### config.mk
export PLATFORM = ihp-sg13g2
export DESIGN_NAME = axi4_lite_regport_flat
export DESIGN_NICKNAME = d
export VERILOG_FILES = /design/src/rtl/axi4_lite_regport_if.sv /design/src/rtl/axi4_lite_regport.sv /design/src/flat_wrapper.sv
export SDC_FILE = /design/constraint.sdc
export NUM_CORES = 1
export LEC_CHECK = 0
export BUFFER_PORTS_ARGS = -buffer_cell sg13g2_buf_2
export CORE_MARGIN = 24
export CORE_UTILIZATION = 38
export DETAILED_ROUTE_END_ITERATION = 6
export SLEW_MARGIN = 0
export SYNTH_ARGS = -nofsm -noshare
export SYNTH_HDL_FRONTEND = slang
export SYNTH_SLANG_ARGS = --single-unit
### constraint.sdc
create_clock -name S_AXI_ACLK -period 1.05 [get_ports S_AXI_ACLK]
set_input_delay 0.0525 -clock S_AXI_ACLK [delete_from_list [all_inputs] [get_ports S_AXI_ACLK]]
set_output_delay 0.0525 -clock S_AXI_ACLK [all_outputs]
set_load 0.02 [all_outputs]
### src/rtl/axi4_lite_regport_if.sv
// AXI4-Lite channel bundle between a PS-side master and the register-port slave.
// Signal names follow the AXI port naming used by the slave's documentation.
interface axi4_lite_regport_if #(
    parameter int ADDR_W = 32,
    parameter int DATA_W = 32
);
    logic [ADDR_W-1:0]   S_AXI_ARADDR;
    logic                S_AXI_ARVALID;
    logic                S_AXI_ARREADY;
    logic [DATA_W-1:0]   S_AXI_RDATA;
    logic [1:0]          S_AXI_RRESP;
    logic                S_AXI_RVALID;
    logic                S_AXI_RREADY;
    logic [ADDR_W-1:0]   S_AXI_AWADDR;
    logic                S_AXI_AWVALID;
    logic                S_AXI_AWREADY;
    logic [DATA_W-1:0]   S_AXI_WDATA;
    logic [DATA_W/8-1:0] S_AXI_WSTRB;
    logic                S_AXI_WVALID;
    logic                S_AXI_WREADY;
    logic [1:0]          S_AXI_BRESP;
    logic                S_AXI_BVALID;
    logic                S_AXI_BREADY;

    modport master (
        output S_AXI_ARADDR, S_AXI_ARVALID, S_AXI_RREADY,
        output S_AXI_AWADDR, S_AXI_AWVALID, S_AXI_WDATA, S_AXI_WSTRB, S_AXI_WVALID, S_AXI_BREADY,
        input  S_AXI_ARREADY, S_AXI_RDATA, S_AXI_RRESP, S_AXI_RVALID,
        input  S_AXI_AWREADY, S_AXI_WREADY, S_AXI_BRESP, S_AXI_BVALID
    );

    modport slave (
        input  S_AXI_ARADDR, S_AXI_ARVALID, S_AXI_RREADY,
        input  S_AXI_AWADDR, S_AXI_AWVALID, S_AXI_WDATA, S_AXI_WSTRB, S_AXI_WVALID, S_AXI_BREADY,
        output S_AXI_ARREADY, S_AXI_RDATA, S_AXI_RRESP, S_AXI_RVALID,
        output S_AXI_AWREADY, S_AXI_WREADY, S_AXI_BRESP, S_AXI_BVALID
    );
endinterface

### src/rtl/axi4_lite_regport.sv
// AXI4-Lite slave bridging register accesses onto a strobe-based set/get port,
// with independent AW/W acceptance, range decode (DECERR) and read timeout (SLVERR).
module axi4_lite_regport #(
    parameter int unsigned                   C_S_AXI_ADDR_WIDTH = 32,
    parameter int unsigned                   C_S_AXI_DATA_WIDTH = 32,
    parameter logic [C_S_AXI_ADDR_WIDTH-1:0] C_BASEADDR         = 32'h4000_0000,
    parameter logic [C_S_AXI_ADDR_WIDTH-1:0] C_HIGHADDR         = 32'h4001_ffff,
    parameter int unsigned                   C_RD_TIMEOUT       = 16
) (
    input  logic                              S_AXI_ACLK,
    input  logic                              S_AXI_ARESET,
    axi4_lite_regport_if.slave                s_axi,
    output logic [C_S_AXI_ADDR_WIDTH-1:0]     set_addr,
    output logic [C_S_AXI_DATA_WIDTH-1:0]     set_data,
    output logic [C_S_AXI_DATA_WIDTH/8-1:0]   set_strb,
    output logic                              set_stb,
    output logic [C_S_AXI_ADDR_WIDTH-1:0]     get_addr,
    output logic                              get_stb,
    input  logic [C_S_AXI_DATA_WIDTH-1:0]     get_data,
    input  logic                              get_ack
);
    localparam int unsigned AW = C_S_AXI_ADDR_WIDTH;
    localparam int unsigned DW = C_S_AXI_DATA_WIDTH;
    localparam int unsigned SW = C_S_AXI_DATA_WIDTH / 8;

    localparam logic [1:0] RESP_OKAY   = 2'b00;
    localparam logic [1:0] RESP_SLVERR = 2'b10;
    localparam logic [1:0] RESP_DECERR = 2'b11;
    localparam logic [7:0] RD_LAST     = 8'(C_RD_TIMEOUT - 1);

    typedef enum logic [1:0] {WR_IDLE, WR_WRITE, WR_RESP} wr_state_e;
    typedef enum logic [1:0] {RD_IDLE, RD_WAIT, RD_RESP} rd_state_e;

    function automatic logic in_range(input logic [AW-1:0] a);
        return (a >= C_BASEADDR) && (a <= C_HIGHADDR);
    endfunction

    // Write path state
    wr_state_e         wr_state_q, wr_state_d;
    logic              aw_have_q, aw_have_d, w_have_q, w_have_d;
    logic              aw_ok_q, aw_ok_d;
    logic [AW-1:0]     aw_off_q, aw_off_d;
    logic [DW-1:0]     w_data_q, w_data_d;
    logic [SW-1:0]     w_strb_q, w_strb_d;
    logic [AW-1:0]     set_addr_q, set_addr_d;
    logic [DW-1:0]     set_data_q, set_data_d;
    logic [SW-1:0]     set_strb_q, set_strb_d;
    logic              set_stb_q, set_stb_d;
    logic              awready_q, awready_d, wready_q, wready_d;
    logic              bvalid_q, bvalid_d;
    logic [1:0]        bresp_q, bresp_d;
    logic              aw_hs, w_hs;

    // Read path state
    rd_state_e         rd_state_q, rd_state_d;
    logic [7:0]        rd_cnt_q, rd_cnt_d;
    logic [AW-1:0]     get_addr_q, get_addr_d;
    logic              get_stb_q, get_stb_d;
    logic              arready_q, arready_d;
    logic              rvalid_q, rvalid_d;
    logic [DW-1:0]     rdata_q, rdata_d;
    logic [1:0]        rresp_q, rresp_d;
    logic              ar_hs;

    always_comb begin
        // NOTE: every signal gets a default before the case so no path leaves it unassigned (no latches).
        wr_state_d = wr_state_q;
        aw_have_d  = aw_have_q;
        w_have_d   = w_have_q;
        aw_ok_d    = aw_ok_q;
        aw_off_d   = aw_off_q;
        w_data_d   = w_data_q;
        w_strb_d   = w_strb_q;
        set_addr_d = set_addr_q;
        set_data_d = set_data_q;
        set_strb_d = set_strb_q;
        set_stb_d  = 1'b0;
        awready_d  = 1'b0;
        wready_d   = 1'b0;
        bvalid_d   = bvalid_q;
        bresp_d    = bresp_q;
        aw_hs      = s_axi.S_AXI_AWVALID && awready_q;
        w_hs       = s_axi.S_AXI_WVALID && wready_q;

        case (wr_state_q)
            WR_IDLE: begin
                if (aw_hs) begin
                    aw_have_d = 1'b1;
                    aw_ok_d   = in_range(s_axi.S_AXI_AWADDR);
                    aw_off_d  = s_axi.S_AXI_AWADDR - C_BASEADDR;
                end
                if (w_hs) begin
                    w_have_d = 1'b1;
                    w_data_d = s_axi.S_AXI_WDATA;
                    w_strb_d = s_axi.S_AXI_WSTRB;
                end
                // Both halves present: fire the strobe next cycle using this cycle's captures.
                if (aw_have_d && w_have_d) begin
                    wr_state_d = WR_WRITE;
                    set_stb_d  = aw_ok_d;
                    bresp_d    = aw_ok_d ? RESP_OKAY : RESP_DECERR;
                    if (aw_ok_d) begin
                        set_addr_d = aw_off_d;
                        set_data_d = w_data_d;
                        set_strb_d = w_strb_d;
                    end
                end else begin
                    awready_d = !aw_have_d;
                    wready_d  = !w_have_d;
                end
            end
            WR_WRITE: begin
                aw_have_d  = 1'b0;
                w_have_d   = 1'b0;
                bvalid_d   = 1'b1;
                wr_state_d = WR_RESP;
            end
            WR_RESP: begin
                if (s_axi.S_AXI_BREADY) begin
                    bvalid_d   = 1'b0;
                    awready_d  = 1'b1;
                    wready_d   = 1'b1;
                    wr_state_d = WR_IDLE;
                end
            end
            default: wr_state_d = WR_IDLE;
        endcase
    end

    always_comb begin
        rd_state_d = rd_state_q;
        rd_cnt_d   = rd_cnt_q;
        get_addr_d = get_addr_q;
        get_stb_d  = 1'b0;
        arready_d  = 1'b0;
        rvalid_d   = rvalid_q;
        rdata_d    = rdata_q;
        rresp_d    = rresp_q;
        ar_hs      = s_axi.S_AXI_ARVALID && arready_q;

        case (rd_state_q)
            RD_IDLE: begin
                arready_d = 1'b1;
                if (ar_hs) begin
                    arready_d  = 1'b0;
                    get_addr_d = s_axi.S_AXI_ARADDR - C_BASEADDR;
                    if (in_range(s_axi.S_AXI_ARADDR)) begin
                        rd_state_d = RD_WAIT;
                        rd_cnt_d   = 8'd0;
                        get_stb_d  = 1'b1;
                    end else begin
                        rd_state_d = RD_RESP;
                        rdata_d    = '0;
                        rresp_d    = RESP_DECERR;
                        rvalid_d   = 1'b1;
                    end
                end
            end
            RD_WAIT: begin
                // An ack arriving on the expiry cycle still wins over the timeout.
                if (get_ack) begin
                    rd_state_d = RD_RESP;
                    rdata_d    = get_data;
                    rresp_d    = RESP_OKAY;
                    rvalid_d   = 1'b1;
                end else if (rd_cnt_q == RD_LAST) begin
                    rd_state_d = RD_RESP;
                    rdata_d    = '0;
                    rresp_d    = RESP_SLVERR;
                    rvalid_d   = 1'b1;
                end else begin
                    rd_cnt_d = rd_cnt_q + 8'd1;
                end
            end
            RD_RESP: begin
                if (s_axi.S_AXI_RREADY) begin
                    rvalid_d   = 1'b0;
                    arready_d  = 1'b1;
                    rd_state_d = RD_IDLE;
                end
            end
            default: rd_state_d = RD_IDLE;
        endcase
    end

    // NOTE: sequential state uses non-blocking assignments so all flops update together on the edge.
    always_ff @(posedge S_AXI_ACLK) begin
        if (S_AXI_ARESET) begin
            wr_state_q <= WR_IDLE;
            aw_have_q  <= 1'b0;
            w_have_q   <= 1'b0;
            aw_ok_q    <= 1'b0;
            aw_off_q   <= '0;
            w_data_q   <= '0;
            w_strb_q   <= '0;
            set_addr_q <= '0;
            set_data_q <= '0;
            set_strb_q <= '0;
            set_stb_q  <= 1'b0;
            awready_q  <= 1'b0;
            wready_q   <= 1'b0;
            bvalid_q   <= 1'b0;
            bresp_q    <= 2'b00;
            rd_state_q <= RD_IDLE;
            rd_cnt_q   <= 8'd0;
            get_addr_q <= '0;
            get_stb_q  <= 1'b0;
            arready_q  <= 1'b0;
            rvalid_q   <= 1'b0;
            rdata_q    <= '0;
            rresp_q    <= 2'b00;
        end else begin
            wr_state_q <= wr_state_d;
            aw_have_q  <= aw_have_d;
            w_have_q   <= w_have_d;
            aw_ok_q    <= aw_ok_d;
            aw_off_q   <= aw_off_d;
            w_data_q   <= w_data_d;
            w_strb_q   <= w_strb_d;
            set_addr_q <= set_addr_d;
            set_data_q <= set_data_d;
            set_strb_q <= set_strb_d;
            set_stb_q  <= set_stb_d;
            awready_q  <= awready_d;
            wready_q   <= wready_d;
            bvalid_q   <= bvalid_d;
            bresp_q    <= bresp_d;
            rd_state_q <= rd_state_d;
            rd_cnt_q   <= rd_cnt_d;
            get_addr_q <= get_addr_d;
            get_stb_q  <= get_stb_d;
            arready_q  <= arready_d;
            rvalid_q   <= rvalid_d;
            rdata_q    <= rdata_d;
            rresp_q    <= rresp_d;
        end
    end

    assign s_axi.S_AXI_AWREADY = awready_q;
    assign s_axi.S_AXI_WREADY  = wready_q;
    assign s_axi.S_AXI_BVALID  = bvalid_q;
    assign s_axi.S_AXI_BRESP   = bresp_q;
    assign s_axi.S_AXI_ARREADY = arready_q;
    assign s_axi.S_AXI_RVALID  = rvalid_q;
    assign s_axi.S_AXI_RDATA   = rdata_q;
    assign s_axi.S_AXI_RRESP   = rresp_q;
    assign set_addr            = set_addr_q;
    assign set_data            = set_data_q;
    assign set_strb            = set_strb_q;
    assign set_stb             = set_stb_q;
    assign get_addr            = get_addr_q;
    assign get_stb             = get_stb_q;
endmodule

### src/flat_wrapper.sv
// flat-port wrapper written by rule: the top's interface ports become plain ports
module axi4_lite_regport_flat 
#(
    parameter int unsigned                   C_S_AXI_ADDR_WIDTH = 32,
    parameter int unsigned                   C_S_AXI_DATA_WIDTH = 32,
    parameter logic [C_S_AXI_ADDR_WIDTH-1:0] C_BASEADDR         = 32'h4000_0000,
    parameter logic [C_S_AXI_ADDR_WIDTH-1:0] C_HIGHADDR         = 32'h4001_ffff,
    parameter int unsigned                   C_RD_TIMEOUT       = 16
)
  (S_AXI_ACLK, S_AXI_ARESET, set_addr, set_data, set_strb, set_stb, get_addr, get_stb, get_data, get_ack, s_axi_S_AXI_ARADDR, s_axi_S_AXI_ARVALID, s_axi_S_AXI_RREADY, s_axi_S_AXI_AWADDR, s_axi_S_AXI_AWVALID, s_axi_S_AXI_WDATA, s_axi_S_AXI_WSTRB, s_axi_S_AXI_WVALID, s_axi_S_AXI_BREADY, s_axi_S_AXI_ARREADY, s_axi_S_AXI_RDATA, s_axi_S_AXI_RRESP, s_axi_S_AXI_RVALID, s_axi_S_AXI_AWREADY, s_axi_S_AXI_WREADY, s_axi_S_AXI_BRESP, s_axi_S_AXI_BVALID);
  axi4_lite_regport_if #(.ADDR_W(32), .DATA_W(32)) s_axi_i ();
  input  logic S_AXI_ACLK;
  input  logic S_AXI_ARESET;
  output logic [C_S_AXI_ADDR_WIDTH-1:0] set_addr;
  output logic [C_S_AXI_DATA_WIDTH-1:0] set_data;
  output logic [C_S_AXI_DATA_WIDTH/8-1:0] set_strb;
  output logic set_stb;
  output logic [C_S_AXI_ADDR_WIDTH-1:0] get_addr;
  output logic get_stb;
  input  logic [C_S_AXI_DATA_WIDTH-1:0] get_data;
  input  logic get_ack;
  input wire logic [$bits(s_axi_i.S_AXI_ARADDR)-1:0] s_axi_S_AXI_ARADDR;
  input wire logic [$bits(s_axi_i.S_AXI_ARVALID)-1:0] s_axi_S_AXI_ARVALID;
  input wire logic [$bits(s_axi_i.S_AXI_RREADY)-1:0] s_axi_S_AXI_RREADY;
  input wire logic [$bits(s_axi_i.S_AXI_AWADDR)-1:0] s_axi_S_AXI_AWADDR;
  input wire logic [$bits(s_axi_i.S_AXI_AWVALID)-1:0] s_axi_S_AXI_AWVALID;
  input wire logic [$bits(s_axi_i.S_AXI_WDATA)-1:0] s_axi_S_AXI_WDATA;
  input wire logic [$bits(s_axi_i.S_AXI_WSTRB)-1:0] s_axi_S_AXI_WSTRB;
  input wire logic [$bits(s_axi_i.S_AXI_WVALID)-1:0] s_axi_S_AXI_WVALID;
  input wire logic [$bits(s_axi_i.S_AXI_BREADY)-1:0] s_axi_S_AXI_BREADY;
  output wire logic [$bits(s_axi_i.S_AXI_ARREADY)-1:0] s_axi_S_AXI_ARREADY;
  output wire logic [$bits(s_axi_i.S_AXI_RDATA)-1:0] s_axi_S_AXI_RDATA;
  output wire logic [$bits(s_axi_i.S_AXI_RRESP)-1:0] s_axi_S_AXI_RRESP;
  output wire logic [$bits(s_axi_i.S_AXI_RVALID)-1:0] s_axi_S_AXI_RVALID;
  output wire logic [$bits(s_axi_i.S_AXI_AWREADY)-1:0] s_axi_S_AXI_AWREADY;
  output wire logic [$bits(s_axi_i.S_AXI_WREADY)-1:0] s_axi_S_AXI_WREADY;
  output wire logic [$bits(s_axi_i.S_AXI_BRESP)-1:0] s_axi_S_AXI_BRESP;
  output wire logic [$bits(s_axi_i.S_AXI_BVALID)-1:0] s_axi_S_AXI_BVALID;
  assign s_axi_i.S_AXI_ARADDR = s_axi_S_AXI_ARADDR;
  assign s_axi_i.S_AXI_ARVALID = s_axi_S_AXI_ARVALID;
  assign s_axi_i.S_AXI_RREADY = s_axi_S_AXI_RREADY;
  assign s_axi_i.S_AXI_AWADDR = s_axi_S_AXI_AWADDR;
  assign s_axi_i.S_AXI_AWVALID = s_axi_S_AXI_AWVALID;
  assign s_axi_i.S_AXI_WDATA = s_axi_S_AXI_WDATA;
  assign s_axi_i.S_AXI_WSTRB = s_axi_S_AXI_WSTRB;
  assign s_axi_i.S_AXI_WVALID = s_axi_S_AXI_WVALID;
  assign s_axi_i.S_AXI_BREADY = s_axi_S_AXI_BREADY;
  assign s_axi_S_AXI_ARREADY = s_axi_i.S_AXI_ARREADY;
  assign s_axi_S_AXI_RDATA = s_axi_i.S_AXI_RDATA;
  assign s_axi_S_AXI_RRESP = s_axi_i.S_AXI_RRESP;
  assign s_axi_S_AXI_RVALID = s_axi_i.S_AXI_RVALID;
  assign s_axi_S_AXI_AWREADY = s_axi_i.S_AXI_AWREADY;
  assign s_axi_S_AXI_WREADY = s_axi_i.S_AXI_WREADY;
  assign s_axi_S_AXI_BRESP = s_axi_i.S_AXI_BRESP;
  assign s_axi_S_AXI_BVALID = s_axi_i.S_AXI_BVALID;
  axi4_lite_regport #(.C_S_AXI_ADDR_WIDTH(C_S_AXI_ADDR_WIDTH), .C_S_AXI_DATA_WIDTH(C_S_AXI_DATA_WIDTH), .C_BASEADDR(C_BASEADDR), .C_HIGHADDR(C_HIGHADDR), .C_RD_TIMEOUT(C_RD_TIMEOUT)) u_core (.S_AXI_ACLK(S_AXI_ACLK), .S_AXI_ARESET(S_AXI_ARESET), .s_axi(s_axi_i), .set_addr(set_addr), .set_data(set_data), .set_strb(set_strb), .set_stb(set_stb), .get_addr(get_addr), .get_stb(get_stb), .get_data(get_data), .get_ack(get_ack));
endmodule
### ihp-sg13g2_excerpts/config.mk
# From ihp-sg13g2/config.mk (excerpt)
# The design's config.mk overrides what is set with ?=.
export DONT_USE_CELLS += \
sg13g2_lgcp_1 \
sg13g2_sighold \
sg13g2_slgcp_1 \
sg13g2_dfrbp_2
export MIN_ROUTING_LAYER    ?= Metal2
export MAX_ROUTING_LAYER    ?= Metal5
### ihp-sg13g2_excerpts/tech.lef
# From ihp-sg13g2/lef/sg13g2_tech.lef (excerpt)
LAYER Metal2
  TYPE ROUTING ;
  DIRECTION VERTICAL ;
  PITCH 0.48 ;
  WIDTH 0.20 ;
END Metal2
LAYER Metal3
  TYPE ROUTING ;
  DIRECTION HORIZONTAL ;
  PITCH 0.42 ;
  WIDTH 0.20 ;
END Metal3
LAYER Metal4
  TYPE ROUTING ;
  DIRECTION VERTICAL ;
  PITCH 0.48 ;
  WIDTH 0.20 ;
END Metal4
LAYER Metal5
  TYPE ROUTING ;
  DIRECTION HORIZONTAL ;
  PITCH 0.42 ;
  WIDTH 0.20 ;
END Metal5
# From ihp-sg13g2/lef/sg13g2_stdcell.lef (excerpt)
SITE CoreSite
  CLASS CORE ;
  SIZE 0.48 BY 3.78 ;
END CoreSite
### ihp-sg13g2_excerpts/setRC.tcl
# From ihp-sg13g2/setRC.tcl (excerpt)
# Resistance in kohm and capacitance in pF, per um of wire. Final timing uses extracted values instead.
set_layer_rc -layer Metal2 -resistance 2.53519E-03 -capacitance 1.69121E-04
set_layer_rc -layer Metal3 -resistance 1.54329E-03 -capacitance 1.82832E-04
set_layer_rc -layer Metal4 -resistance 6.31424E-04 -capacitance 1.66454E-04
set_layer_rc -layer Metal5 -resistance 6.84051E-04 -capacitance 8.57431E-05
set_wire_rc -signal -resistance 2.07259E-03 -capacitance 1.73072E-04
set_wire_rc -clock -resistance 2.48603E-03 -capacitance 1.44812E-04
### ihp-sg13g2_excerpts/cells.lib
/* Excerpt of the cell library that the flow read, with its values unchanged. It holds, for a
   selection of cell families, the type with the most total area after synthesis (run 1). Some cells
   of the worst setup path after layout (run 1) are included. Some of that path's arcs have their
   delay table, in full. Further tables are examples, with their first few index points only. Other
   cells, attributes and tables are omitted. */
/* ihp-sg13g2/lib/sg13g2_stdcell_typ_1p20V_25C.lib */
library (sg13g2_stdcell_typ_1p20V_25C) {
  delay_model : table_lookup;
  capacitive_load_unit (1,pf);
  leakage_power_unit : "1pW";
  time_unit : "1ns";
  voltage_unit : "1V";
  nom_temperature : 25;
  nom_voltage : 1.2;
  operating_conditions (sg13g2_stdcell_typ_1p20V_25C) {
    process : 1;
    temperature : 25;
    voltage : 1.2;
  }
  lu_table_template (TIMING_DELAY_7x7ds1) {
    variable_1 : input_net_transition;
    variable_2 : total_output_net_capacitance;
  }
  power_lut_template (passive_POWER_7x1ds1) {
    variable_1 : input_transition_time;
  }
  cell (sg13g2_a21oi_1) {
    area : 9.072;
    cell_leakage_power : 114.477;
    pin (Y) {
      direction : "output";
      function : "!((A1*A2)+B1)";
      max_capacitance : 0.3;
    }
    pin (A1) {
      direction : "input";
      capacitance : 0.00301392;
    }
    pin (A2) {
      direction : "input";
      capacitance : 0.00304949;
    }
    pin (B1) {
      direction : "input";
      capacitance : 0.00287829;
    }
  }
  cell (sg13g2_buf_8) {
    area : 23.5872;
    pin (X) {
      direction : "output";
      function : "A";
      max_capacitance : 2.4;
      timing () {
        related_pin : "A";
        timing_sense : positive_unate;
        timing_type : combinational;
        cell_fall (TIMING_DELAY_7x7ds1) {
          index_1 ("0.0186, 0.0966, 0.174, 0.3294, 0.6408, 1.263, 2.5074");
          index_2 ("0.001, 0.1872, 0.312, 0.5184, 0.864, 1.44, 2.4");
          values ( \
            "0.0630408, 0.128584, 0.164302, 0.222447, 0.319423, 0.480942, 0.749679", \
            "0.100198, 0.166951, 0.202729, 0.260967, 0.357986, 0.519298, 0.787991", \
            "0.124937, 0.193854, 0.229647, 0.287936, 0.384826, 0.546217, 0.814808", \
            "0.160674, 0.234479, 0.270332, 0.328381, 0.425315, 0.58644, 0.855168", \
            "0.209615, 0.292884, 0.329405, 0.386781, 0.483137, 0.643491, 0.912004", \
            "0.270826, 0.368124, 0.405768, 0.465241, 0.5607, 0.720198, 0.98756", \
            "0.347584, 0.465706, 0.509064, 0.569767, 0.666411, 0.82741, 1.09411" \
          );
        }
      }
    }
    pin (A) {
      direction : "input";
      capacitance : 0.00856578;
    }
  }
  cell (sg13g2_dfrbpq_1) {
    area : 48.9888;
    cell_leakage_power : 510.516;
    pin (Q) {
      direction : "output";
      function : "IQ";
      max_capacitance : 0.3;
    }
    pin (CLK) {
      direction : "input";
      capacitance : 0.00276968;
      internal_power () {
        rise_power (passive_POWER_7x1ds1) {
          index_1 ("0.0186, 0.0966");
          values ( \
            "0.0110468, 0.0106605" \
          );
        }
      }
    }
    pin (D) {
      direction : "input";
      capacitance : 0.00141962;
    }
    pin (RESET_B) {
      direction : "input";
      capacitance : 0.00508666;
    }
    ff (IQ,IQN) {
      clear : "RESET_B'";
      clocked_on : "CLK";
      next_state : "D";
    }
  }
  cell (sg13g2_nand2_1) {
    area : 7.2576;
    cell_leakage_power : 81.2456;
    pin (Y) {
      direction : "output";
      function : "!(A*B)";
      max_capacitance : 0.3;
    }
    pin (A) {
      direction : "input";
      capacitance : 0.00288593;
    }
    pin (B) {
      direction : "input";
      capacitance : 0.00297812;
    }
  }
  cell (sg13g2_nor3_2) {
    area : 16.3296;
    pin (Y) {
      direction : "output";
      function : "!(A+B+C)";
      max_capacitance : 0.6;
      timing () {
        related_pin : "B";
        timing_sense : negative_unate;
        timing_type : combinational;
        cell_rise (TIMING_DELAY_7x7ds1) {
          index_1 ("0.0186, 0.0966, 0.174, 0.3294, 0.6408, 1.263, 2.5074");
          index_2 ("0.001, 0.0468, 0.078, 0.1296, 0.216, 0.36, 0.6");
          values ( \
            "0.0646975, 0.269395, 0.406645, 0.633352, 1.01275, 1.64505, 2.69874", \
            "0.0892436, 0.298488, 0.43628, 0.663492, 1.04352, 1.67575, 2.72967", \
            "0.103805, 0.324675, 0.46273, 0.689967, 1.07028, 1.70316, 2.75697", \
            "0.121817, 0.374676, 0.516109, 0.744561, 1.12484, 1.75806, 2.81241", \
            "0.144463, 0.459076, 0.61494, 0.853322, 1.23753, 1.87139, 2.92623", \
            "0.178861, 0.584793, 0.771326, 1.04058, 1.44919, 2.09473, 3.1501", \
            "0.233236, 0.762208, 1.00207, 1.33103, 1.8054, 2.50736, 3.5984" \
          );
        }
      }
    }
    pin (A) {
      direction : "input";
      capacitance : 0.00575969;
    }
    pin (B) {
      direction : "input";
      capacitance : 0.0057518;
    }
    pin (C) {
      direction : "input";
      capacitance : 0.00557185;
    }
  }
}
# ---- Word level (Yosys, flattened, before mapping)
# Cells that the tools add are included.
# Widths: inputs -> output; s select.
dict set report word_totals {
  reg_bits 226
  wordCells 125
}
dict set report classes {
  bitwise_logic 4
  n_addsub 3
  n_eq_ne 14
  magnitude_cmp 4
  mux 52
  reduce_logical 25
}
# cell n
set op_table {}
lappend op_table {{$mux 32} 6}
lappend op_table {{$ge 32x31->1 const B} 2}
lappend op_table {{$le 32x31->1 const B} 2}
lappend op_table {{$pmux 32 s2} 1}
lappend op_table {{$sub 32x31->32 const B} 2}
lappend op_table {{$mux 8} 4}
lappend op_table {{$mux 2} 11}
lappend op_table {{$mux 1} 18}
lappend op_table {{$pmux 8 s2} 1}
lappend op_table {{$pmux 1 s2} 6}
lappend op_table {{$pmux 2 s3} 2}
lappend op_table {{$ne 2x2->1 const B} 5}
lappend op_table {{$reduce_and 5->1} 2}
lappend op_table {{$add 8x1->8 const B} 1}
lappend op_table {{$eq 8x4->1 const B} 1}
lappend op_table {{$reduce_and 2->1} 4}
lappend op_table {{$logic_and 1x1->1} 6}
lappend op_table {{$ne 2x1->1 const B} 3}
lappend op_table {{$reduce_and 3->1} 2}
lappend op_table {{$reduce_bool 2->1} 3}
lappend op_table {{$reduce_or 3->1} 2}
lappend op_table {{$eq 2x1->1 const B} 2}
lappend op_table {{$eq 2x2->1 const B} 2}
lappend op_table {{$logic_not 2->1} 2}
lappend op_table {{8 further kinds} 12}

# ---- Longest topological paths before layout
# Gate-level depths: netlist (run 1).
dict set report logic_depth {
  word_depth 6
  ltp_mapped 9
}

# ---- Worst setup path after synthesis (run 1)
# OpenSTA, ideal clock, no wires.
dict set report synth_timing {
  path_kind {flip-flop to flip-flop}
  startpoint {reg u_core.wready_q (netlist: u_core.s_axi.S_AXI_WREADY)}
  endpoint {reg u_core.set_data_q[19] (netlist: u_core.set_data[19])}
  t_required_ns 0.924
  slack_ns -0.089
  path_stages_with_launch 8
  synth_period_minus_slack_ns 1.139
  t_arrival_ns 1.013
  n_path_buf 3
  path_cell_list {dfrbpq_1 and2_1 buf_1 buf_2 buf_2 mux2_1 nor3_1 nor3_1}
}
dict set report synth_between {
  elab_chain_cells 5
  word_cells_on_any_way 6
  cone_classes {mux: 3; reduce/logical: 3}
}
# element line
set synth_lines {}
lappend synth_lines {{start, declared} axi4_lite_regport.sv:49} ;# logic awready_q, awready_d, wready_q, wready_d;
lappend synth_lines {{start signal, assigned} axi4_lite_regport.sv:225} ;# wready_q <= wready_d;
lappend synth_lines {{$logic_and 1x1->1 (*)} axi4_lite_regport.sv:83} ;# w_hs = s_axi.S_AXI_WVALID && wready_q;
lappend synth_lines {{$mux 1} axi4_lite_regport.sv:92} ;# if (w_hs) begin
lappend synth_lines {{$mux 1} axi4_lite_regport.sv:85} ;# case (wr_state_q)
lappend synth_lines {{$logic_and 1x1->1} axi4_lite_regport.sv:98} ;# if (aw_have_d && w_have_d) begin
lappend synth_lines {{$reduce_and 3->1 (no line)} n/a}
lappend synth_lines {{end signal, assigned} axi4_lite_regport.sv:221} ;# set_data_q <= set_data_d;
lappend synth_lines {{end, declared} axi4_lite_regport.sv:46} ;# logic [DW-1:0] set_data_q, set_data_d;
# Every way passes the cells marked *; elsewhere a longest branch is shown, timed or not. The select of a mux whose other input is x is not followed.
# A chain may end at the register's enable or synchronous reset.

# ---- Final worst setup path (run 1)
dict set report layout_timing {
  startpoint {reg u_core.wready_q (netlist: u_core.s_axi.S_AXI_WREADY)}
  endpoint {reg u_core.set_data_q[7] (netlist: u_core.set_data[7])}
}
# The elaborated chain is that of the path after synthesis.

# ---- The excerpt's cells in the synthesized netlist (run 1)
# lib_cell n area_um2
set synth_cells_by_type {}
lappend synth_cells_by_type {dfrbpq_1 225 11022.5}
lappend synth_cells_by_type {a21oi_1 184 1669.2}
lappend synth_cells_by_type {nand2_1 211 1531.4}
lappend synth_cells_by_type {buf_8 13 306.6}
lappend synth_cells_by_type {nor3_2 3 49.0}
lappend synth_cells_by_type {{types not in the excerpt (29)} 446 4802.7}
lappend synth_cells_by_type {{all cells} 1082 19381.4}

# ---- Worst setup path after layout (run 1), arc by arc
# Loads are pin plus wire capacitance. Wire resistance can move a delay away from a plain table lookup.
dict set report layout_path_start {
  path_kind {flip-flop to flip-flop}
  launch_clk_at_ns 0.2849
}
# lib_cell pins edge_in_out input_wire_delay_ns in_slew_ns fanout load_pF cell_delay_ns
set layout_arcs {}
lappend layout_arcs {dfrbpq_2 {CLK -> Q} {rise -> rise} 0.0000 0.0247 3 0.0132 0.1895}
lappend layout_arcs {a21oi_2 {A2 -> Y} {rise -> fall} 0.0001 0.0403 2 0.0097 0.0675}
lappend layout_arcs {nand2b_1 {A_N -> Y} {fall -> fall} 0.0001 0.0514 2 0.0100 0.1148}
lappend layout_arcs {or2_2 {A -> X} {fall -> fall} 0.0001 0.0727 3 0.0492 0.2232}
lappend layout_arcs {buf_8 {A -> X} {fall -> fall} 0.0005 0.0986 4 0.0546 0.1198}
lappend layout_arcs {buf_16 {A -> X} {fall -> fall} 0.0007 0.0368 8 0.0668 0.0830}
lappend layout_arcs {nor3_2 {B -> Y} {fall -> rise} 0.0012 0.0282 1 0.0114 0.1145}
lappend layout_arcs {nor3_2 {B -> Y} {rise -> fall} 0.0002 0.1082 1 0.0023 0.0574}
dict set report layout_path_end {
  t_arrival_ns 1.2576
  t_required_ns 1.2231
  slack_ns -0.0345
}

==> key figures, run 1 <==
Run status
  • Outcome: complete, but fails checks
  • Failing checks: setup timing

Cells and area
  • Layout area overhead: 56.71%
  • Share of layout cells above drive strength 1: between 30 and 40%
  • Non-filler cells, final: roughly 1.9k
  • Register area: between 10000 and 15000 sq um
  • Antenna cells: 0
  • Nets@finish: ~2.0k
  • Design Area, Final: 30370 sq um
  • Fin util: around three fifths
  • Filler cells: between 2k and 3k
  • Multi-input logic area: roughly 8000 sq um

Yosys
  • Top-count cell post-synth: dfrbpq_1
  • Cells after Synth: 1082
  • Dominant cell type by area after synthesis: dfrbpq_1
  • Number of synthesized register bits: ~230
  • Ys Warns: 1
  • Synth cell types: 34
  • Mapped cell area: about 19000 sq um
  • Cell types occupying the most area after synthesis: dfrbpq_1 (57%), a21oi_1 (8.6%), nand2_1 (7.9%), nor3_1 (6.6%), mux2_1 (6.3%)
  • Top post-synthesis cells by count: dfrbpq_1 (225), nand2_1 (211), a21oi_1 (184)
  • Yosys top cell area share: 56.87%
  • Syn Area/Cell: between 15 and 20 sq um
  • Top FF cell, synth: dfrbpq_1
  • Seq/Total Area, Yosys: a little under three fifths

Pwr
  • Max IR drop VDD: about 23 mV
  • Pint: 18.65 mW
  • Power Total: between 20 and 25 mW
  • Switching Fraction: between 10% and 20%
  • Comb power frac: 11.6%
  • NetSw: around 4.0 mW
  • Clock power frac: approximately 35%
  • Seq pwr share: around 54%
  • Pwr/cell area: between 700 and 800 nW/um^2
  • Pleak: 1500 nW

Route
  • Final ANT Viol Nets: 0
  • DRC Markers: 0
  • 1st-iter DRT viols: ~420
  • Drt total wl: roughly 50 mm
  • Metal3 WL post-DR: between 20 and 25 mm
  • Pre-antenna DRT Iters: 4
  • Via count: 9854
  • Length of routed Metal4 wiring: ~1.2 mm
  • Wl on Metal2: around 28 mm
  • Top sig layer: Metal4
  • Vias per cell: roughly 5.2
  • WL/cell: approximately 27 microns

GRT
  • Tot GR Track Use: ~8.3%
  • First-pass GRT wire length: between 70 and 80 mm
  • Initial antenna violation count: 0
  • Largest net degree at the start of global routing: 9
  • Vias in the first global route: 10.38k
  • Gr ovfl total: 0

Placed design
  • Post-Place Worst Slack: -0.3033 ns
  • Input/output buffers: approximately 280
  • Hpwl dp: ~38 mm
  • GPL Wtd Cong: 0.5443
  • # placed instances: around 1.7k
  • Area after DPL: roughly 25000 sq um

Timing
  • RSZ-0062 raised after global routing: yes
  • Fmax: between 900 and 1000 MHz
  • Final hold viol count: 0
  • Max Clock Skew: approximately 0.013 ns
  • Setup TNS: -0.5746 ns
  • Slew margin rel.: 91.03%
  • Setup-failing EPs final: 41
  • Max-fanout violation count: 0
  • Worst-Margin Slew: approximately 0.22 ns
  • Max Slew Vio Count: 0
  • Worst setup margin: -0.03448 ns
  • Period utilisation layout: 103.3%
  • Minimum clock period: 1.084 ns
  • Fin Hold WS: roughly 0.027 ns

Clocking
  • Clk Latency, worst-skew pair: roughly 0.3 ns
  • CTS H-tree depth: 3
  • TritonCTS buffer count: 38
  • Clock Tree Root: buf_8
  • Clock slew at reported path FFs: about 0.030 ns
  • CTS Sinks: about 230
  • CTS tree: done
  • Clock tree buffer depth: 3

Min path
  • Hold crit path type: input pin to flip-flop
  • Worst hold stages: 4

Floorplanning
  • Chip Width: 273.8 microns
  • Initial Util: between 30% and 40%
  • Tapcells inserted: 0
  • Core area: slightly above 50000 sq um
  • DIE AREA: 74990 sq um
  • Vert. Die Dim: ~270 microns
  • Num ports: approximately 280
  • Row count: approximately 60

Setup path
  • Crit path kind: flip-flop to flip-flop
  • Worst path max stage delay: approximately 0.22 ns
  • CP most frequent cell: nor3_2
  • Worst Path Buf+Inv: 2
  • Critical path depth: 7
  • CP startpoint kind: flip-flop
  • Critical Path RT: 1.22 ns
  • CP Capture Type: flip-flop
  • Reg2Reg Depth: 7
  • Crit path max-delay cell type: or2_2
  • CP cell instances: a21oi_2 -> nand2b_1 -> or2_2 -> buf_8 -> buf_16 -> nor3_2 -> nor3_2
  • Crit-path max FO: 8
  • Crit-path leading delay family: simple AND/OR/NAND/NOR gates
  • Arr. time, crit path: between 1 and 1.5 ns

Job
  • Max-Cap Viols: 0
## worst register-to-register path, delay by kind of cell, from the launching register on
family	cells	stage delay, ns
AND/OR/NAND/NOR	4	0.51
AO/OA/AOI/OAI	1	0.07
flip-flops	1	0.19
buffers and inverters	2	0.20
## kinds of logic after synthesis
group,share of synthesized area (%)
other,0.03745
flip-flops,56.87
buffers and inverters,5.355
AND/OR/NAND/NOR,19.49
XOR/XNOR,0.5991
AO/OA/AOI/OAI,11.37
multiplexers,6.272
## power by group through the flow
stage          registers (mW)  logic (mW)  clock network, mW
2_1_floorplan            12.4        1.04                  0
3_3_place_gp             12.3        2.04                  0
3_5_place_dp             12.3        2.07                  0
4_1_cts                  12.2        2.39               7.95
5_1_grt                  12.2        2.85               8.24
6_report                 12.2        2.63               7.82
## cell usage in the layout (no fill, tap or decap), types with 17 or more instances in the layout
cell type and instances:
dlygate4sd3_1 122, buf_1 110, nand2_1 207, a21oi_2 22
buf_8 58, and2_1 40, a21oi_1 164, nor3_2 102
buf_2 312, buf_16 49, nor2_1 19, buf_4 17
a21o_1 32, tiehi 225, dfrbpq_1 222, mux2_1 67
nor3_1 41
## layer usage
layer / vias up / GRT usage, %
Metal1: 5251 / -
Metal2: 4465 / 21.00
Metal3: 138 / 12.82
Metal4: 0 / 0.1579
Metal5: - / 0
## cell type report
class                           instances  area share [%]
Clock inverter                          1         0.01792
Inverter                                6          0.1075
Multi-Input combinational cell        755           27.05
Tie cell                              225           5.376
Clock buffer                           42           5.627
Sequential cell                       225           36.31
Timing Repair Buffer                  626           25.51
## flip-flops by register name (all words and copies together) (netlist names), 2 cells and up
name                      flops
u_core.set_addr              32
u_core.rd_state_q             2
u_core.get_addr              32
u_core.s_axi.S_AXI_RDATA     32
u_core.s_axi.S_AXI_RRESP      2
u_core.wr_state_q             2
u_core.w_data_q              32
u_core.set_strb               4
u_core.rd_cnt_q               8
u_core.set_data              32
u_core.aw_off_q              32
u_core.w_strb_q               4
## path summary, 6_finish.rpt
kind,start,end,slack (ns)
setup / recovery,u_core.s_axi.S_AXI_WREADY,u_core.set_data[7],-0.03
hold / removal,s_axi_S_AXI_AWADDR[22],u_core.aw_off_q[22],0.03
setup reg to reg,u_core.s_axi.S_AXI_WREADY,u_core.set_data[7],-0.03
hold reg to reg,u_core.set_data[9],u_core.set_data[9],0.28
## repair_timing
item                                   CTS  global route
setup endpoints to repair               81           144
endpoints found under the hold margin  124             0
pin swaps                                8            86
gates resized for setup                 25           163
setup buffers                            0            12
hold buffers                           122             0
Power figures use the tool's default switching activity.
==> inputs of run 2 (changes only) <==
REMOVE_ABC_BUFFERS = 1   (was not set)
==> run 2 against run 1 <==
  * The run still ends with setup timing unresolved
  * Worst hold slack lost 0.012 ns
  * Cell area up 3.5%
  * Cell count up 0.69%
==> key figures, run 2 (same netlist as run 1, synthesis figures left out) <==
Route
  • Drt total wl: 51.00 mm (+2.3%)
  • Final ANT Viol Nets: 0 (unchanged)
  • DRC Markers: 0 (unchanged)
  • Vias per cell: 5.347 (+2.0%)
  • WL/cell: 26.94 microns (+1.5%)
  • 1st-iter DRT viols: 460 (+9.3%)
  • Pre-antenna DRT Iters: 6 (+2)
  • Via count: 10.12k (+2.7%)

GRT
  • First-pass GRT wire length: 75.18 mm (+2.3%)
  • Largest net degree at the start of global routing: 9 (unchanged)
  • Initial antenna violation count: 0 (unchanged)
  • Gr ovfl total: 0 (unchanged)
  • Tot GR Track Use: 8.444% (+0.16 points)
  • Vias in the first global route: 10.62k (+2.3%)

Timing
  • Minimum clock period: 1.106 ns (+0.02160 ns)
  • Worst-Margin Slew: 0.2485 ns (+0.02364 ns)
  • Fin Hold WS: 0.01531 ns (-0.01153 ns)
  • Worst setup margin: -0.05608 ns (-0.02160 ns)
  • Period utilisation layout: 105.3% (+2.1 points)
  • Setup-failing EPs final: 35 (-15%)
  • Fmax: 904.1 MHz (-2.0%)
  • Final hold viol count: 0 (unchanged)
  • RSZ-0062 raised after global routing: yes
  • Max-fanout violation count: 0 (unchanged)
  • Slew margin rel.: 90.09% (-0.94 points)
  • Max Slew Vio Count: 0 (unchanged)
  • Max Clock Skew: 0.008589 ns (-0.004496 ns)

Setup path
  • Reg2reg start: u_core.s_axi.S_AXI_WREADY
  • CP most frequent cell: nor3_2
  • CP cell instances: a21oi_2 -> nand2b_2 -> or2_1 -> buf_8 -> buf_4 -> buf_16 -> nor3_2 -> nor3_2
  • Crit-path max FO: 8 (unchanged)
  • Critical Path RT: 1.22 ns (about the same)
  • R2r setup slk: -0.06 ns (-0.02 ns)
  • Arr. time, crit path: 1.27 ns (about the same)
  • CP Capture Type: flip-flop
  • Worst path max stage delay: 0.19 ns (-0.03 ns)
  • Crit path kind: flip-flop to flip-flop
  • CP startpoint kind: flip-flop
  • Crit path max-delay cell type: dfrbpq_2
  • Reg2Reg Depth: 8 (+1)
  • Worst r2r dst: u_core.set_addr[28]

Placed design
  • Input/output buffers: 282 (unchanged)
  • Area after DPL: 25090 sq um (-0.12%)
  • GPL Wtd Cong: 0.5753 (+5.7%)
  • Hpwl dp: 37.26 mm (-1.0%)
  • # placed instances: 1710 (+0.41%)

Clocking
  • CTS H-tree depth: 3 (unchanged)
  • Clock tree buffer depth: 3 (unchanged)
  • Clk Latency, worst-skew pair: 0.29 ns (about the same)
  • Clock slew at reported path FFs: 0.03 ns (about the same)
  • TritonCTS buffer count: 38 (unchanged)
  • CTS Sinks: 225 (unchanged)
  • Clock Tree Root: buf_8
  • CTS tree: done

Pwr
  • Pwr/cell area: 731.5 nW/um^2 (-2.0%)
  • Power Total: 23.00 mW (+1.4%)
  • Max IR drop VDD: 13.76 mV (-40%)
  • Pleak: 1469 nW (-2.1%)

Floorplanning
  • Vert. Die Dim: 273.8 microns (unchanged)
  • Tapcells inserted: 0 (unchanged)
  • DIE AREA: 74990 sq um (unchanged)
  • Num ports: 283 (unchanged)
  • Row count: 59 (unchanged)
  • Chip Width: 273.8 microns (unchanged)
  • Core area: 50310 sq um (unchanged)
  • Initial Util: 38.52% (unchanged)

Min path
  • Worst hold stages: 2 (-2)
  • Worst Hold End: u_core.s_axi.S_AXI_RRESP[0]
  • Hold crit path type: input pin to flip-flop
  • Worst Hold Launch: S_AXI_ARESET

Cells and area
  • Design Area, Final: 31450 sq um (+3.5%)
  • Antenna cells: 0 (unchanged)
  • Fin util: 62.50% (+2.1 points)
  • Most frequent cells in the layout: buf_2 (316), tiehi (225), dfrbpq_1 (221), nand2_1 (173), a21oi_1 (122)
  • Layout area overhead: 62.25%
  • Nets@finish: 2030 (+0.64%)
  • Most common cell after layout, fill and taps aside: buf_2
  • Share of layout cells above drive strength 1: 36.29% (+5.2 points)
  • Non-filler cells, final: 1893 (+0.69%)
  • Filler cells: 2420 (-4.7%)

Job
  • Max-Cap Viols: 0 (unchanged)

Run status
  • Failing checks: setup timing
  • Outcome: complete, but fails checks
-- run 2: cell count changes in the layout (fill, tap and decap cells not counted), sizes merged --
cell	change
buf	+15
dlygate4sd3	-2
-- run 2: worst max-delay path, delay by kind of cell, from the launching register on --
family          cells  cell delay (ns)
simple gates        4             0.44
flops               1             0.19
buf+inv             3             0.30
compound gates      1             0.05
-- run 2: layer usage --
layer,vias to the layer above,global-route usage [%],wire length [microns]
Metal1,5296,-,-
Metal2,4667,20.89,28140
Metal3,159,13.44,21740
Metal4,0,0.2030,1125
Metal5,-,0,0
-- run 2: what timing repair did --
item | CTS | global route
resized for setup | 130 | 211
setup buffers | 10 | 13
endpoints found under the setup margin | 148 | 199
pin swaps | 58 | 118
hold endpoints to repair | 123 | 0
hold buffers | 120 | 0
-- run 2: per-stage QoR --
step,setup TNS [ns],setup WS (ns)
detailed placement,-16.33,-0.3617
global route,-7.657,-0.1124
finish,-0.4744,-0.05608
global placement,-12.99,-0.1970
floorplan,-197.00,-1.651
CTS,-1.414,-0.05151
-- run 2: worst max path at each step --
stage / endpoint / start / cells past startpoint
3_5_place_dp: u_core.set_data[22] / s_axi_S_AXI_AWADDR[27] / 9
6_report: u_core.set_addr[28] / u_core.s_axi.S_AXI_WREADY / 8
4_1_cts: u_core.s_axi.S_AXI_RDATA[16] / u_core.rd_cnt_q[0] / 7
5_1_grt: u_core.set_addr[28] / u_core.s_axi.S_AXI_WREADY / 9
3_3_place_gp: u_core.set_addr[16] / s_axi_S_AXI_AWADDR[23] / 8
2_1_floorplan: u_core.set_addr[0] / u_core.s_axi.S_AXI_AWREADY / 5
-- run 2: cell type report --
| cell class | count | area [sq um] | area share, % |
|---|---|---|---|
| Clock inverter | 1 | 5.443 | 0.01731 |
| Sequential cell | 225 | 11030 | 35.07 |
| Tie cell | 225 | 1633 | 5.193 |
| Inverter | 6 | 32.66 | 0.1039 |
| Timing Repair Buffer | 639 | 8482 | 26.97 |
| Multi-Input combinational cell | 755 | 8555 | 27.20 |
| Clock buffer | 42 | 1709 | 5.435 |
-- run 2: power by group --
part           internal (mW)  switching, mW  total (mW)
clock network           5.19           2.66        7.85
logic                   1.57           1.36        2.93
registers               12.1          0.131        12.2
total                   18.9           4.15        23.0
==> inputs of run 3 (changes only) <==
SETUP_SLACK_MARGIN = 0.4   (was not set)
==> run 3 against run 2 <==
  * The flow still finishes with violations (setup timing)
  * Critical path depth stayed put
  * First-iteration DRC count rose by 53%
  * Flip-flop and latch count did not move
  * Worst setup slack worse by 0.012 ns
  * Total power is 4.4% higher
  * Maximum frequency down 1.1%
  * Largest cell class is now non-clock buffers
  * Highest routed layer unchanged
==> key figures, run 3 (same netlist as run 1, synthesis figures left out) <==
Run status
  • Outcome: complete, but fails checks
  • Failing checks: setup timing

Cells and area
  • Most frequent cells in the layout: tiehi (225), buf_8 (207), buf_2 (190), buf_1 (187), a21oi_2 (153)
  • Most common cell after layout, fill and taps aside: tiehi
  • Design Area, Final: 36250 sq um (+15%)
  • Non-filler cells, final: 2013 (+6.3%)
  • Share of layout cells above drive strength 1: 51.81% (+16 points)
  • Antenna cells: 0 (unchanged)
  • Nets@finish: 2150 (+5.9%)
  • Layout area overhead: 87.02%
  • Filler cells: 1910 (-21%)

Pwr
  • Pwr/cell area: 662.3 nW/um^2 (-9.5%)
  • Max IR drop VDD: 62.56 mV (+350%)
  • Pleak: 1349 nW (-8.1%)
  • Power Total: 24.01 mW (+4.4%)

Route
  • DRC Markers: 0 (unchanged)
  • Vias per cell: 5.538 (+3.6%)
  • Drt total wl: 61.72 mm (+21%)
  • Pre-antenna DRT Iters: 4 (-2)
  • WL/cell: 30.66 microns (+14%)
  • Length of routed Metal4 wiring: 2.981 mm (+160%)
  • Wl on Metal2: 34.89 mm (+24%)
  • Metal3 WL post-DR: 23.85 mm (+9.7%)
  • Final ANT Viol Nets: 0 (unchanged)
  • Via count: 11.15k (+10%)
  • 1st-iter DRT viols: 706 (+53%)

Placed design
  • Hpwl dp: 37.26 mm (unchanged)
  • # placed instances: 1710 (unchanged)
  • Area after DPL: 25090 sq um (unchanged)
  • GPL Wtd Cong: 0.5753 (unchanged)
  • Input/output buffers: 282 (unchanged)

GRT
  • First-pass GRT wire length: 78.65 mm (+4.6%)
  • Initial antenna violation count: 0 (unchanged)
  • Tot GR Track Use: 8.831% (+0.39 points)
  • Vias in the first global route: 10.95k (+3.2%)
  • Largest net degree at the start of global routing: 9 (unchanged)
  • Gr ovfl total: 0 (unchanged)

Floorplanning
  • Chip Width: 273.8 microns (unchanged)
  • Row count: 59 (unchanged)
  • Vert. Die Dim: 273.8 microns (unchanged)
  • Tapcells inserted: 0 (unchanged)
  • DIE AREA: 74990 sq um (unchanged)
  • Core area: 50310 sq um (unchanged)
  • Initial Util: 38.52% (unchanged)
  • Num ports: 283 (unchanged)

Job
  • Max-Cap Viols: 0 (unchanged)

Min path
  • Hold crit path type: input pin to flip-flop

Timing
  • Fin Hold WS: 0.02345 ns (+0.008144 ns)
  • Setup-failing EPs final: 69 (+97%)
  • Period utilisation layout: 106.5% (+1.2 points)
  • Fmax: 894.3 MHz (-1.1%)
  • Slew margin rel.: 89.20% (-0.88 points)
  • RSZ-0062 raised after global routing: yes
  • Worst setup margin: -0.06818 ns (-0.01210 ns)
  • Max-fanout violation count: 0 (unchanged)
  • Setup TNS: -1.482 ns (-1.008 ns)
  • Final hold viol count: 0 (unchanged)
  • Worst-Margin Slew: 0.2707 ns (+0.02215 ns)
  • Max Slew Vio Count: 0 (unchanged)
  • Minimum clock period: 1.118 ns (+0.01210 ns)
  • Max Clock Skew: 0.009358 ns (+0.0007690 ns)

Setup path
  • Crit path kind: flip-flop to flip-flop
  • Arr. time, crit path: 1.28 ns (about the same)
  • CP startpoint kind: flip-flop
  • CP Capture Type: flip-flop
  • Critical Path RT: 1.21 ns (about the same)
  • Crit-path max FO: 8 (unchanged)

Clocking
  • Clock slew at reported path FFs: 0.03 ns (about the same)
  • TritonCTS buffer count: 38 (unchanged)
  • CTS tree: done
  • CTS H-tree depth: 3 (unchanged)
  • Clock tree buffer depth: 3 (unchanged)
  • Clk Latency, worst-skew pair: 0.29 ns (about the same)
  • Clock Tree Root: buf_8
  • CTS Sinks: 225 (unchanged)
[run 3: metrics by stage]
step | utilization, % | setup WS [ns]
floorplan | - | -1.651
global placement | 49.86 | -0.1970
detailed placement | 49.87 | -0.3617
CTS | 63.78 | -0.04749
global route | 72.04 | -0.1212
finish | 72.04 | -0.06818
[run 3: cell type report]
class	instances	area [sq um]	area share, %
Clock inverter	1	5.443	0.01502
Inverter	6	38.10	0.1051
Tie cell	225	1633	4.505
Clock buffer	42	1709	4.715
Timing Repair Buffer	759	12120	33.45
Multi-Input combinational cell	755	9462	26.10
Sequential cell	225	11280	31.11
[run 3: routing by layer]
| metal | vias up | part of all wire (%) | global-route usage, % |
|---|---|---|---|
| Metal1 | 5529 | - | - |
| Metal2 | 5303 | 57 | 22.34 |
| Metal3 | 316 | 39 | 13.64 |
| Metal4 | 0 | 4.8 | 0.2537 |
| Metal5 | - | 0 | 0 |
[run 3: repair_timing]
item                                   CTS  global route
setup endpoints to repair              363           368
endpoints found under the hold margin  126             0
resized for setup                      421           459
pin swaps                              229           143
hold buffers                           122             0
setup buffers                           36           102
[run 3: critical path, stage by stage (launching register included)]
cell and delay [ns]:
dfrbpq_2 0.19, and2_2 0.12, a21oi_2 0.04, or2_1 0.17, buf_8 0.14, buf_16 0.09
buf_16 0.07, nor3_2 0.09, nor3_2 0.07
[run 3: where the power goes]
| group | switching (mW) | total (mW) | internal, mW |
|---|---|---|---|
| Clock | 2.72 | 7.91 | 5.19 |
| Combinational | 1.63 | 3.76 | 2.12 |
| Sequential | 0.177 | 12.3 | 12.2 |
[run 3: worst paths after layout]
kind	startpoint	endpoint	slack, ns	cells after the start
worst max register to register	u_core.s_axi.S_AXI_AWREADY	u_core.set_addr[28]	-0.07	8
worst max-delay path	u_core.s_axi.S_AXI_AWREADY	u_core.set_addr[28]	-0.07	8
worst min register to register	u_core.set_data[17]	u_core.set_data[17]	0.30	2
worst min-delay path	S_AXI_ARESET	u_core.s_axi.S_AXI_RRESP[0]	0.02	2
